[config.mk]
export PLATFORM = ihp-sg13g2
export DESIGN_NAME = ask4_symbol_source
export DESIGN_NICKNAME = d
export VERILOG_FILES = /design/src/rtl/ask4_symbol_source.sv
export SDC_FILE = /design/constraint.sdc
export NUM_CORES = 1
export LEC_CHECK = 0
export BUFFER_PORTS_ARGS = -buffer_cell sg13g2_buf_2
export CAP_MARGIN = 30
export CORE_UTILIZATION = 45
export CTS_CLUSTER_SIZE = 7
export DETAILED_ROUTE_END_ITERATION = 8
export GPL_ROUTABILITY_DRIVEN = 0
export PLACE_DENSITY = 0.68
export RECOVER_POWER = 50
export SETUP_SLACK_MARGIN = 0.3
export SLEW_MARGIN = 40
export SYNTH_ARGS = -nofsm -noshare
export SYNTH_HDL_FRONTEND = slang
export SYNTH_SLANG_ARGS = --single-unit
[constraint.sdc]
create_clock -name clk -period 1.2 [get_ports clk]
set_input_delay 0.12 -clock clk [delete_from_list [all_inputs] [get_ports clk]]
set_output_delay 0.12 -clock clk [all_outputs]
set_load 0.03 [all_outputs]
[src/rtl/ask4_symbol_source.sv]
// Pseudo-random Gray-mapped 4-ASK symbol source with zero-stuff / hold upsampling,
// plus impulse and silent modes for capturing filter responses.
module ask4_symbol_source #(
    parameter logic [21:0]        SEED  = 22'h3FFFFF,
    parameter logic signed [17:0] A_LVL = 18'sd32768
) (
    input  logic               clk,
    input  logic               reset,
    input  logic               sam_clk_en,
    input  logic               sym_clk_en,
    input  logic [1:0]         mode,
    output logic signed [17:0] x_out,
    output logic [1:0]         sym_idx,
    output logic               sym_valid,
    output logic               align_err
);

    localparam int DATA_W = 18;

    localparam logic [21:0] SEED_EFF = (SEED == 22'd0) ? 22'd1 : SEED;

    localparam logic signed [DATA_W-1:0] LVL_P1 = A_LVL;
    localparam logic signed [DATA_W-1:0] LVL_P3 = DATA_W'(3 * A_LVL);
    localparam logic signed [DATA_W-1:0] LVL_M1 = -LVL_P1;
    localparam logic signed [DATA_W-1:0] LVL_M3 = -LVL_P3;

    localparam logic [1:0] MODE_PN_ZS = 2'b00;
    localparam logic [1:0] MODE_PN_SH = 2'b01;
    localparam logic [1:0] MODE_IMP   = 2'b10;
    localparam logic [1:0] MODE_ZERO  = 2'b11;

    function automatic logic [21:0] lfsr_step(input logic [21:0] q);
        return {q[20:0], q[21] ^ q[20]};
    endfunction

    function automatic logic signed [DATA_W-1:0] gray_level(input logic [1:0] b);
        case (b)
            2'b00:   gray_level = LVL_M3;
            2'b01:   gray_level = LVL_M1;
            2'b11:   gray_level = LVL_P1;
            default: gray_level = LVL_P3;
        endcase
    endfunction

    logic [21:0]              lfsr_p0, lfsr_d;
    logic [1:0]               mode_p0, mode_d;
    logic                     armed_p0, armed_d;
    logic signed [DATA_W-1:0] x_p1, x_d;
    logic [1:0]               idx_p1, idx_d;
    logic                     vld_p1, vld_d;
    logic                     err_p1, err_d;
    logic                     ss, so;
    logic [1:0]               pn_b;

    // Stage p0 -> p1: strobe decode, mode latch, symbol generation
    always_comb begin
        ss       = sym_clk_en & sam_clk_en;
        so       = sam_clk_en & ~sym_clk_en;
        pn_b     = lfsr_p0[21:20];
        x_d      = x_p1;
        idx_d    = idx_p1;
        vld_d    = 1'b0;
        lfsr_d   = (lfsr_p0 == 22'd0) ? 22'd1 : lfsr_p0;
        mode_d   = mode_p0;
        armed_d  = armed_p0;
        err_d    = err_p1 | (sym_clk_en & ~sam_clk_en);

        if (ss) begin
            // The SS that latches a mode also produces that mode's sample.
            mode_d = mode;
            if (mode != MODE_IMP) begin
                armed_d = 1'b1;
            end
            case (mode)
                MODE_PN_ZS, MODE_PN_SH: begin
                    x_d    = gray_level(pn_b);
                    idx_d  = pn_b;
                    vld_d  = 1'b1;
                    lfsr_d = lfsr_step(lfsr_step(lfsr_p0));
                end
                MODE_IMP: begin
                    x_d = '0;
                    if (armed_p0) begin
                        x_d     = LVL_P3;
                        idx_d   = 2'b10;
                        vld_d   = 1'b1;
                        armed_d = 1'b0;
                    end
                end
                default: x_d = '0;
            endcase
        end else if (so) begin
            if (mode_p0 != MODE_PN_SH) begin
                x_d = '0;
            end
        end
    end

    always_ff @(posedge clk) begin
        if (reset) begin
            lfsr_p0  <= SEED_EFF;
            mode_p0  <= MODE_ZERO;
            armed_p0 <= 1'b1;
            x_p1     <= '0;
            idx_p1   <= 2'b00;
            vld_p1   <= 1'b0;
            err_p1   <= 1'b0;
        end else begin
            lfsr_p0  <= lfsr_d;
            mode_p0  <= mode_d;
            armed_p0 <= armed_d;
            x_p1     <= x_d;
            idx_p1   <= idx_d;
            vld_p1   <= vld_d;
            err_p1   <= err_d;
        end
    end

    assign x_out     = x_p1;
    assign sym_idx   = idx_p1;
    assign sym_valid = vld_p1;
    assign align_err = err_p1;

endmodule

# Word-level counts from Yosys, hierarchy flattened

Index checks and enable logic that the tools add are counted.

Bits in registers: 47
Latch bits: 0
Bits in writable memories: 0
Bits in read-only memories: 0
Input port bits: 6
Output and inout bits: 22
Logic and storage cells: 49
Memories: 0

Add/sub/neg operators: 0
Multiply operators: 0
Divide/modulo/power cells: 0
Magnitude comparators: 0
Eq/ne operators: 7
Shifts and indexed selects: 0
Multiplexer cells: 16
Bitwise operators: 9
Reductions and logical operators: 10

Operator list:

| kind                 | number |
|---|---|
| $mux W22             | 3 |
| $mux W18             | 3 |
| $pmux W18 S3         | 1 |
| $pmux W18 S2         | 1 |
| $logic_not A22 Y1    | 1 |
| $mux W17             | 1 |
| $reduce_bool A2 Y1   | 3 |
| $eq A2 B1 Y1 const B | 2 |
| $eq A2 B2 Y1 const B | 2 |
| $logic_not A2 Y1     | 2 |
| $mux W1              | 4 |
| $ne A2 B2 Y1 const B | 2 |
| $pmux W2 S2          | 1 |
| $reduce_or A2 Y1     | 2 |
| $and A1 B1 Y1        | 3 |
| $not A1 Y1           | 3 |
| $reduce_and A3 Y1    | 1 |
| $mux W2              | 1 |
| $ne A2 B1 Y1 const B | 1 |
| $pmux W1 S2          | 1 |
| $reduce_and A2 Y1    | 1 |
| $xor A1 B1 Y1        | 2 |
| $or A1 B1 Y1         | 1 |

# Logic depth before layout (Yosys ltp)

Gate-level depths: netlist (run 1).

Word-level depth: 4
Mapped depth: 6
Gate-level depth less buffers: 4

# Worst setup path after synthesis (run 1)

Ideal clock, no wire load.

Kind: flip-flop to flip-flop
Start: reg lfsr_p0[20]
End: reg lfsr_p0[0]
Arrival: 0.632 ns
Required time: 1.073 ns
Path slack: 0.440 ns
Cell stages (with the launch flop): 5
Path buffers: 0
Period minus slack after synthesis: 0.760 ns
Path through: dfrbpq_1 -> nor4_1 -> and4_1 -> a21oi_1 -> o21ai_1

Cells in the longest elaborated chain, start to end: 4

RTL lines:

| element                | line | text |
|---|---|---|
| from (decl)            | 45   | `logic [21:0] lfsr_p0, lfsr_d;` |
| from (signal assigned) | 109  | `lfsr_p0 <= lfsr_d;` |
| $logic_not A22 Y1      | 63   | `lfsr_d = (lfsr_p0 == 22'd0) ? 22'd1 : lfsr_p0;` |
| $mux W22               | 63   |  |
| $mux W22               | 74   | `case (mode)` |
| $mux W22 (*)           | 68   | `if (ss) begin` |

Every way passes the cells marked *; elsewhere a longest branch is shown, timed or not.
A chain may end at the register's enable or synchronous reset.

# Worst setup path in the final report (run 1)

Same ends and word-level chain as after synthesis.

==> flow_summary_export.csv, run 1 <==
group,metric,value,unit
global_route,grt_usage,4.88,%
die,start_util,46.7,%
power,combPwrFrac,6.4,%
critical_path,critical_path_class,"flop to flop",
critical_path,r2r_slack,0.37,ns
sta,setup_viol,0,
power,switching_share,16.6,%
sta,final_max_slew_viol_count,0,
route,avgRoutedWirePerCell,19.4,um
global_route,grt_pass1_wl,6650,um
die,fp.dieH,113,um
critical_path,required,1.28,ns
layout,areaGrowthSynthToFinish,18.2,%
place,io_buffer_count,12,
synthesis,ys_seq_elements,32,
power,power_density,624,nW/um^2
sta,tightest_slew,0.218,ns
layout,multi_input_comb_area,1010,sq um
sta,fmax,1210,MHz
synthesis,ys_seq_area_share,57.1,%
critical_path,rr_worst_depth,4,
route,metal2_length,2130,um
critical_path,crit_start,"lfsr_p0[20]$_SDFF_PP1_",
sta,period_minus_slack,0.829,ns
layout,drive_gt1_share,12.0,%
critical_path,crit_path_start_kind,"flop",
clock_network,numCtsBuffers,9,
critical_path,reg2reg_to,"lfsr_p0[0]$_SDFF_PP1_",
clock_network,clkTransAtPathRegs,0.04,ns
power,power_switching,336,uW
route,viasPerCell,4.98,
clock_network,clock_latency,0.22,ns
synthesis,postSynthAreaPerCell,17.8,sq um
global_route,grt_max_degree,9,
layout,final_nets,217,
route,drc,0,
die,core,5880,sq um
sta,fin_skew,0.00612,ns
worst_hold_path,hp-class,"input pin to flop",
route,ant_nets,0,
synthesis,syn-cell-area,2740,sq um
clock_network,cts_buffer_depth,2,
synthesis,yosys_warnings,1,
die,die-area,12800,sq um
route,route.metal3.wl,1930,um
power,clock_power_share,24.9,%
sta,hold_violations,0,
critical_path,crit_path_max_fanout,5,
critical_path,cp.arrival,0.91,ns
sta,fin_setup_tns,0,ns
global_route,antenna_found_initial,0,
die,row_count,20,
global_route,grt_overflow,0,
place,dp.final_hpwl,3160,um
power,p_int,1.69,mW
route,vias,1040,
run_status,outcome,"completed",
job,drv_cap,0,
power,seq_power_share,68.7,%
clock_network,clockRootBuffer,"buf_4",
layout,n_fill_cell,336,
clock_network,postCtsHoldBufs,0,
route,wirelength,4070,um
power,p_leak,177,nW
sta,rsz0062_at_grt,"no",
layout,n_antenna_cell,0,
route,dr.pass1.iters,3,
sta,drv_fanout,0,
route,metal4WireLength,7,um
global_route,grt_pass1_vias,1118,
sta,fin_crit_sh,69.1,%
critical_path,cp-endpoint,"lfsr_p0[0]$_SDFF_PP1_",
critical_path,r2r_start,"lfsr_p0[20]$_SDFF_PP1_",
route,drt_iter0_markers,37,
layout,regArea,1580,sq um
clock_network,cts.sinks,32,
synthesis,synth.distinct_cells,22,
critical_path,cp-end-kind,"flop",
synthesis,postSynthCellCount,154,
sta,slew_headroom,91.3,%
die,die_w,113,um
power,total_power,2.02,mW
clock_network,htree_levels,3,
route,highest_layer,"Metal4",
power,vdd_drop_max,2.55,mV
clock_network,cts_tree,"built",
die,ioPinCount,28,
die,n_tap_cell,0,
## Yosys cell counts (all sizes together)
master,number,area share [%]
mux2,12,7.9
nor3,3,0.99
or2,12,4.0
tielo,1,0.26
nor2,7,1.9
nand2,23,6.1
nor4,3,1.2
inv,2,0.40
xor2,2,1.1
buf,22,6.9
nand2b,6,2.0
nand3b,2,0.93
o21ai,5,1.7
nand3,10,3.3
a21oi,7,2.3
and2,2,0.66
dfrbpq,32,57
or4,1,0.53
tiehi,1,0.26
and4,1,0.53
## worst min path at each step
stage	depth (start not counted)	end	start	slack, ns
after CTS	3	align_err$_SDFF_PP0_	sym_clk_en	0.12
after detailed placement	2	align_err$_SDFF_PP0_	align_err$_SDFF_PP0_	0.29
after floorplan	2	lfsr_p0[1]$_SDFF_PP1_	reset	0.24
after global placement	2	align_err$_SDFF_PP0_	align_err$_SDFF_PP0_	0.28
final	2	mode_p0[1]$_SDFFE_PP1P_	reset	0.13
after global routing	2	mode_p0[1]$_SDFFE_PP1P_	reset	0.13
## worst max-delay path: stages, from the launching register on
cell	delay, ns
dfrbpq_1	0.21
nor4_2	0.13
and4_1	0.19
a21oi_2	0.06
o21ai_1	0.10
## final cells by class
cell class / count / share of cell area, %
sequential: 32 / 48.7
multi-input combinational: 96 / 31.0
tie: 47 / 10.5
timing repair buffer: 23 / 5.37
clock buffer: 9 / 4.03
inverter: 2 / 0.336
## through the flow
stage / cells / utilization (%) / hold slack, ns / worst slack, ns / instance area [sq um]
after floorplan: 199 / - / 0.239 / 0.440 / 3070
after global placement: 197 / 51.8 / 0.276 / 0.271 / 3050
after detailed placement: 197 / 51.8 / 0.285 / 0.254 / 3050
after CTS: 206 / 54.2 / 0.119 / 0.324 / 3190
after global routing: 209 / 55.2 / 0.127 / 0.288 / 3240
final: 209 / 55.2 / 0.127 / 0.371 / 3240
## cell families after synthesis
group | Yosys count | synth area share [%]
AO/OA/AOI/OAI | 12 | 3.97
XOR/XNOR | 2 | 1.06
buffers and inverters | 24 | 7.34
flip-flops | 32 | 57.1
multiplexers | 12 | 7.94
other | 2 | 0.529
AND/OR/NAND/NOR | 70 | 22.0
## registers in the layout, indices dropped and copies added (netlist names)
signal / flops
armed_p0: 1
sym_idx: 2
align_err: 1
sym_valid: 1
lfsr_p0: 22
mode_p0: 2
x_out: 3
## timing repair
action / CTS / global route
pin swaps: 0 / 5
setup buffers: 0 / 3
gates resized for setup: 1 / 12
endpoints found under the setup margin: 1 / 1
## power by group through the flow
| stage | Sequential (mW) | Combinational, mW | Clock [mW] |
|---|---|---|---|
| 2_1_floorplan | 1.40 | 0.104 | 0 |
| 3_3_place_gp | 1.40 | 0.126 | 0 |
| 3_5_place_dp | 1.40 | 0.127 | 0 |
| 4_1_cts | 1.39 | 0.127 | 0.520 |
| 5_1_grt | 1.39 | 0.144 | 0.566 |
| 6_report | 1.39 | 0.130 | 0.503 |
## layer usage
| layer | track usage, % | up-vias |
|---|---|---|
| Metal5 | 0 | - |
| Metal4 | 0 | 0 |
| Metal3 | 8.14 | 4 |
| Metal2 | 11.8 | 450 |
| Metal1 | - | 586 |
## layout by cell type, fill, tap and decap left out, drive strengths merged
master	count
tielo	15
nand2b	6
nand2	23
nor3	3
buf	32
and2	2
tiehi	32
mux2	12
inv	2
nor2	7
nand3b	2
nor4	3
o21ai	5
or4	1
dfrbpq	32
xor2	2
nand3	10
a21oi	7
or2	12
and4	1
(Power assumes the default switching activity.)
==> run 2: changes to the inputs <==
==> constraint.sdc (replaced) <==
create_clock -name clk -period 0.83 [get_ports clk]
set_input_delay 0.083 -clock clk [delete_from_list [all_inputs] [get_ports clk]]
set_output_delay 0.083 -clock clk [all_outputs]
set_load 0.03 [all_outputs]
==> flow_summary_export.csv, run 2 (synthesis results as in run 1) <==
group,metric,value,unit
run_status,outcome,"completed",
sta,period_minus_slack,0.791,ns
layout,n_fill_cell,289,
clock_network,clkTransAtPathRegs,0.04,ns
global_route,grt_overflow,0,
layout,final_common_cell,"tiehi",
layout,final_cell_mix,"32 x tiehi, 31 x buf_1, 17 x nand2_1, 16 x dfrbpq_1, 16 x dfrbpq_2",
place,dp.final_hpwl,3420,um
sta,fin_setup_tns,0,ns
critical_path,crit_cells,4,
critical_path,critical_path_class,"flop to flop",
place,io_buffer_count,12,
critical_path,rr_worst_depth,4,
die,fp.dieH,113,um
layout,fin_area,3830,sq um
power,power_density,816,nW/um^2
die,row_count,20,
layout,areaGrowthSynthToFinish,39.7,%
global_route,grt_usage,5.65,%
layout,final_nets,243,
clock_network,numCtsBuffers,9,
critical_path,cp_slowest_stage_delay,0.21,ns
critical_path,r2r_slack,0.04,ns
sta,fin_crit_sh,95.3,%
route,avgRoutedWirePerCell,19.7,um
clock_network,clock_latency,0.22,ns
route,drt_iter0_markers,72,
layout,n_antenna_cell,0,
sta,rsz0062_at_grt,"yes",
sta,final_max_slew_viol_count,0,
route,viasPerCell,4.74,
layout,drive_gt1_share,27.3,%
die,ioPinCount,28,
critical_path,path_buf_inv,0,
place,placed_area,3230,sq um
clock_network,htree_levels,3,
die,die_w,113,um
critical_path,crit_family,"simple AND/OR/NAND/NOR gates",
power,vdd_drop_max,5.80,mV
power,p_leak,156,nW
job,drv_cap,0,
clock_network,cts_buffer_depth,2,
global_route,grt_pass1_wl,7580,um
die,start_util,46.7,%
global_route,antenna_found_initial,0,
layout,largest_reg_flops,22,
global_route,grt_pass1_vias,1190,
power,total_power,3.13,mW
worst_hold_path,hold_depth,3,
sta,fmax,1260,MHz
route,wirelength,4770,um
die,die-area,12800,sq um
sta,slew_headroom,91.8,%
critical_path,crit_path_max_fanout,2,
worst_hold_path,hp-class,"input pin to flop",
clock_network,postCtsHoldBufs,0,
clock_network,cts_tree,"built",
route,drc,0,
global_route,grt_max_degree,9,
route,vias,1147,
critical_path,cp-end-kind,"flop",
critical_path,critPathSlowestCell,"dfrbpq_1",
die,n_tap_cell,0,
sta,setup_viol,0,
critical_path,crit_path_start_kind,"flop",
route,ant_nets,0,
clock_network,clockRootBuffer,"buf_4",
sta,drv_fanout,0,
die,core,5880,sq um
critical_path,cp.arrival,0.89,ns
sta,fin_skew,0.00257,ns
route,dr.pass1.iters,4,
layout,largest_register,"lfsr_p0",
critical_path,required,0.93,ns
sta,tightest_slew,0.207,ns
clock_network,cts.sinks,32,
sta,hold_violations,0,
critical_path,path_cells,"nor4_2 > and4_1 > a21oi_1 > o21ai_1",
## run 2: changes by cell type in the layout (fill, tap and decap cells not counted), sizes merged
cell / previous run / this run
buf: 32 / 65
## run 2: where the power goes
part	switching (mW)	total [mW]	internal, mW
Clock	0.360	0.850	0.490
Sequential	0.0223	2.02	1.99
Combinational	0.152	0.263	0.112
## run 2: final timing paths
| kind | start | end |
|---|---|---|
| worst min-delay path | sym_clk_en | align_err$_SDFF_PP0_ |
| worst max-delay path | lfsr_p0[10]$_SDFF_PP1_ | lfsr_p0[0]$_SDFF_PP1_ |
| worst min register to register | lfsr_p0[6]$_SDFF_PP1_ | lfsr_p0[6]$_SDFF_PP1_ |
| worst max register to register | lfsr_p0[10]$_SDFF_PP1_ | lfsr_p0[0]$_SDFF_PP1_ |
## run 2: per-layer routing
metal   wire (um)  GRT usage (%)
Metal3       2030           8.17
Metal2       2700           15.3
Metal5          0              0
Metal4         34              0
## run 2: through the flow
stage	std cells	hold slack, ns	utilization (%)	setup slack [ns]
floorplan	199	0.209	-	0.104
global placement	210	0.273	54.9	0.0316
detailed placement	210	0.292	54.9	0.00268
CTS	238	0.0607	63.9	0.0415
global route	242	0.0571	65.2	0.00414
finish	242	0.0656	65.2	0.0393
## run 2: final cells by class
class | instances | area (sq um) | area share, %
clock buffers | 16 | 181 | 4.73
inverters | 2 | 10.9 | 0.284
multi-input cells | 96 | 1050 | 27.4
flip-flops and latches | 32 | 1600 | 41.6
tie cells | 47 | 341 | 8.90
repair buffers | 49 | 655 | 17.1
## run 2: worst min-delay path: cells and delay by family
kind	cells	cell delay [ns]
compound gates	1	0.07
simple gates	1	0.04
buf+inv	1	0.06
## run 2: what timing repair did
item	4_1_cts	5_1_grt
endpoints found under the setup margin	34	37
pin swaps	11	9
cloned	0	0
setup buffers	12	4
gates resized for setup	39	27
==> run 3: changes to the inputs <==
--- a/config.mk
+++ b/config.mk
@@ -11,7 +11,7 @@
 export CTS_CLUSTER_SIZE = 7
 export DETAILED_ROUTE_END_ITERATION = 8
 export GPL_ROUTABILITY_DRIVEN = 0
-export PLACE_DENSITY = 0.68
+export PLACE_DENSITY_LB_ADDON = 0.08
 export RECOVER_POWER = 50
 export SETUP_SLACK_MARGIN = 0.3
 export SLEW_MARGIN = 40
==> constraint.sdc (replaced) <==
create_clock -name clk -period 0.83 [get_ports clk]
set_input_delay 0.1245 -clock clk [delete_from_list [all_inputs] [get_ports clk]]
set_output_delay 0.1245 -clock clk [all_outputs]
set_load 0.03 [all_outputs]
==> flow_summary_export.csv, run 3 (synthesis results as in run 1) <==
group,metric,value,unit
layout,n_fill_cell,291,
clock_network,htree_levels,3,
power,power_density,824,nW/um^2
die,n_tap_cell,0,
route,route.metal3.wl,2070,um
worst_hold_path,hold_depth,2,
route,avgRoutedWirePerCell,19.5,um
die,core,5880,sq um
sta,fin_crit_sh,99.5,%
critical_path,crit_path_start_kind,"input pin",
sta,slew_headroom,93.0,%
worst_hold_path,hp-class,"input pin to flop",
clock_network,clock_latency,0.22,ns
die,start_util,46.7,%
job,drv_cap,0,
layout,largest_reg_flops,22,
clock_network,cts_tree,"built",
route,metal4WireLength,25,um
critical_path,cp-end-kind,"flop",
place,placed_area,3280,sq um
place,dp.final_hpwl,3510,um
global_route,grt_max_degree,9,
clock_network,clkTransAtPathRegs,0.04,ns
critical_path,rr_worst_depth,4,
layout,n_antenna_cell,0,
clock_network,clockRootBuffer,"buf_4",
power,switching_share,17.5,%
sta,fmax,1210,MHz
sta,rsz0062_at_grt,"yes",
power,seq_power_share,64.1,%
die,die-area,12800,sq um
sta,final_max_slew_viol_count,0,
global_route,grt_pass1_vias,1194,
global_route,grt_usage,5.69,%
place,io_buffer_count,12,
sta,fin_skew,0.00591,ns
power,p_int,2.60,mW
power,p_leak,155,nW
route,vias,1168,
global_route,grt_overflow,0,
route,drc,0,
route,metal2_length,2730,um
critical_path,required,0.92,ns
die,ioPinCount,28,
clock_network,postCtsHoldBufs,0,
global_route,antenna_found_initial,0,
route,ant_nets,0,
power,power_switching,550,uW
global_route,grt_pass1_wl,7460,um
layout,largest_register,"lfsr_p0",
route,wirelength,4840,um
layout,final_cell_mix,"35 x buf_1, 32 x tiehi, 16 x nand2_1, 16 x dfrbpq_2, 16 x dfrbpq_1",
sta,setup_viol,0,
die,die_w,113,um
clock_network,cts_buffer_depth,2,
layout,drive_gt1_share,27.0,%
route,drt_iter0_markers,41,
sta,hold_violations,0,
critical_path,crit_path_max_fanout,8,
die,row_count,20,
layout,fin_util,65.0,%
sta,period_minus_slack,0.826,ns
critical_path,critical_path_class,"input pin to flop",
clock_network,numCtsBuffers,9,
clock_network,cts.sinks,32,
route,viasPerCell,4.71,
layout,final_common_cell,"buf_1",
layout,areaGrowthSynthToFinish,39.4,%
power,vdd_drop_max,5.22,mV
power,clock_power_share,27.4,%
layout,fin_area,3820,sq um
critical_path,cp.arrival,0.92,ns
sta,tightest_slew,0.176,ns
power,combPwrFrac,8.5,%
sta,drv_fanout,0,
run_status,outcome,"completed",
die,fp.dieH,113,um
layout,final_nets,249,
route,dr.pass1.iters,4,
run 3: power by group through the flow:
stage               logic (mW)  clock network, mW  registers, mW
global route             0.292              0.957           2.02
finish                   0.268              0.864           2.02
CTS                      0.276              0.892           2.01
global placement         0.213                  0           2.02
floorplan                0.152                  0           2.03
detailed placement       0.215                  0           2.02
run 3: layer usage:
metal / up-vias / GRT usage, % / part of all wire [%]
Metal5: - / 0 / 0.35
Metal4: 2 / 0 / 0.52
Metal3: 7 / 7.94 / 43
Metal2: 500 / 15.8 / 56
Metal1: 659 / - / -
run 3: repair_timing:
item,in CTS,in global routing
pin swaps,15,11
cloned,0,0
setup buffers,12,4
setup endpoints to repair,35,38
gates resized for setup,47,20
run 3: per-stage QoR:
| stage | setup TNS [ns] | power (mW) | worst slack, ns | cells | hold slack [ns] |
|---|---|---|---|---|---|
| after global routing | -0.0550 | 3.27 | -0.0201 | 248 | 0.135 |
| after CTS | 0 | 3.18 | 0.0225 | 244 | 0.143 |
| after floorplan | 0 | 2.18 | 0.0882 | 199 | 0.243 |
| after global placement | -0.0357 | 2.23 | -0.0357 | 216 | 0.273 |
| after detailed placement | -0.0963 | 2.24 | -0.0150 | 216 | 0.289 |
| final | 0 | 3.15 | 0.00414 | 248 | 0.142 |
run 3: path summary, 6_finish.rpt:
path / startpoint / to / slack, ns
setup reg to reg: lfsr_p0[3]$_SDFF_PP1_ / lfsr_p0[0]$_SDFF_PP1_ / 0.02
setup / recovery: mode[1] / lfsr_p0[1]$_SDFF_PP1_ / 0.004
hold reg to reg: lfsr_p0[7]$_SDFF_PP1_ / lfsr_p0[7]$_SDFF_PP1_ / 0.34
hold / removal: reset / lfsr_p0[13]$_SDFF_PP1_ / 0.14
run 3: cell type report:
type                       count  area (sq um)  share of cell area (%)
multi-input combinational     96          1040                    27.3
timing repair buffer          55           650                    17.0
inverter                       2          10.9                   0.285
clock buffer                  16           181                    4.75
sequential                    32          1600                    41.8
tie                           47           341                    8.92
run 3: worst max-delay path, cell delays in order:
cell and delay, ns:
buf_1 0.06, nand3b_1 0.13, buf_1 0.16, buf_2 0.16, buf_1 0.14, nand2_1 0.06
nand3_1 0.08
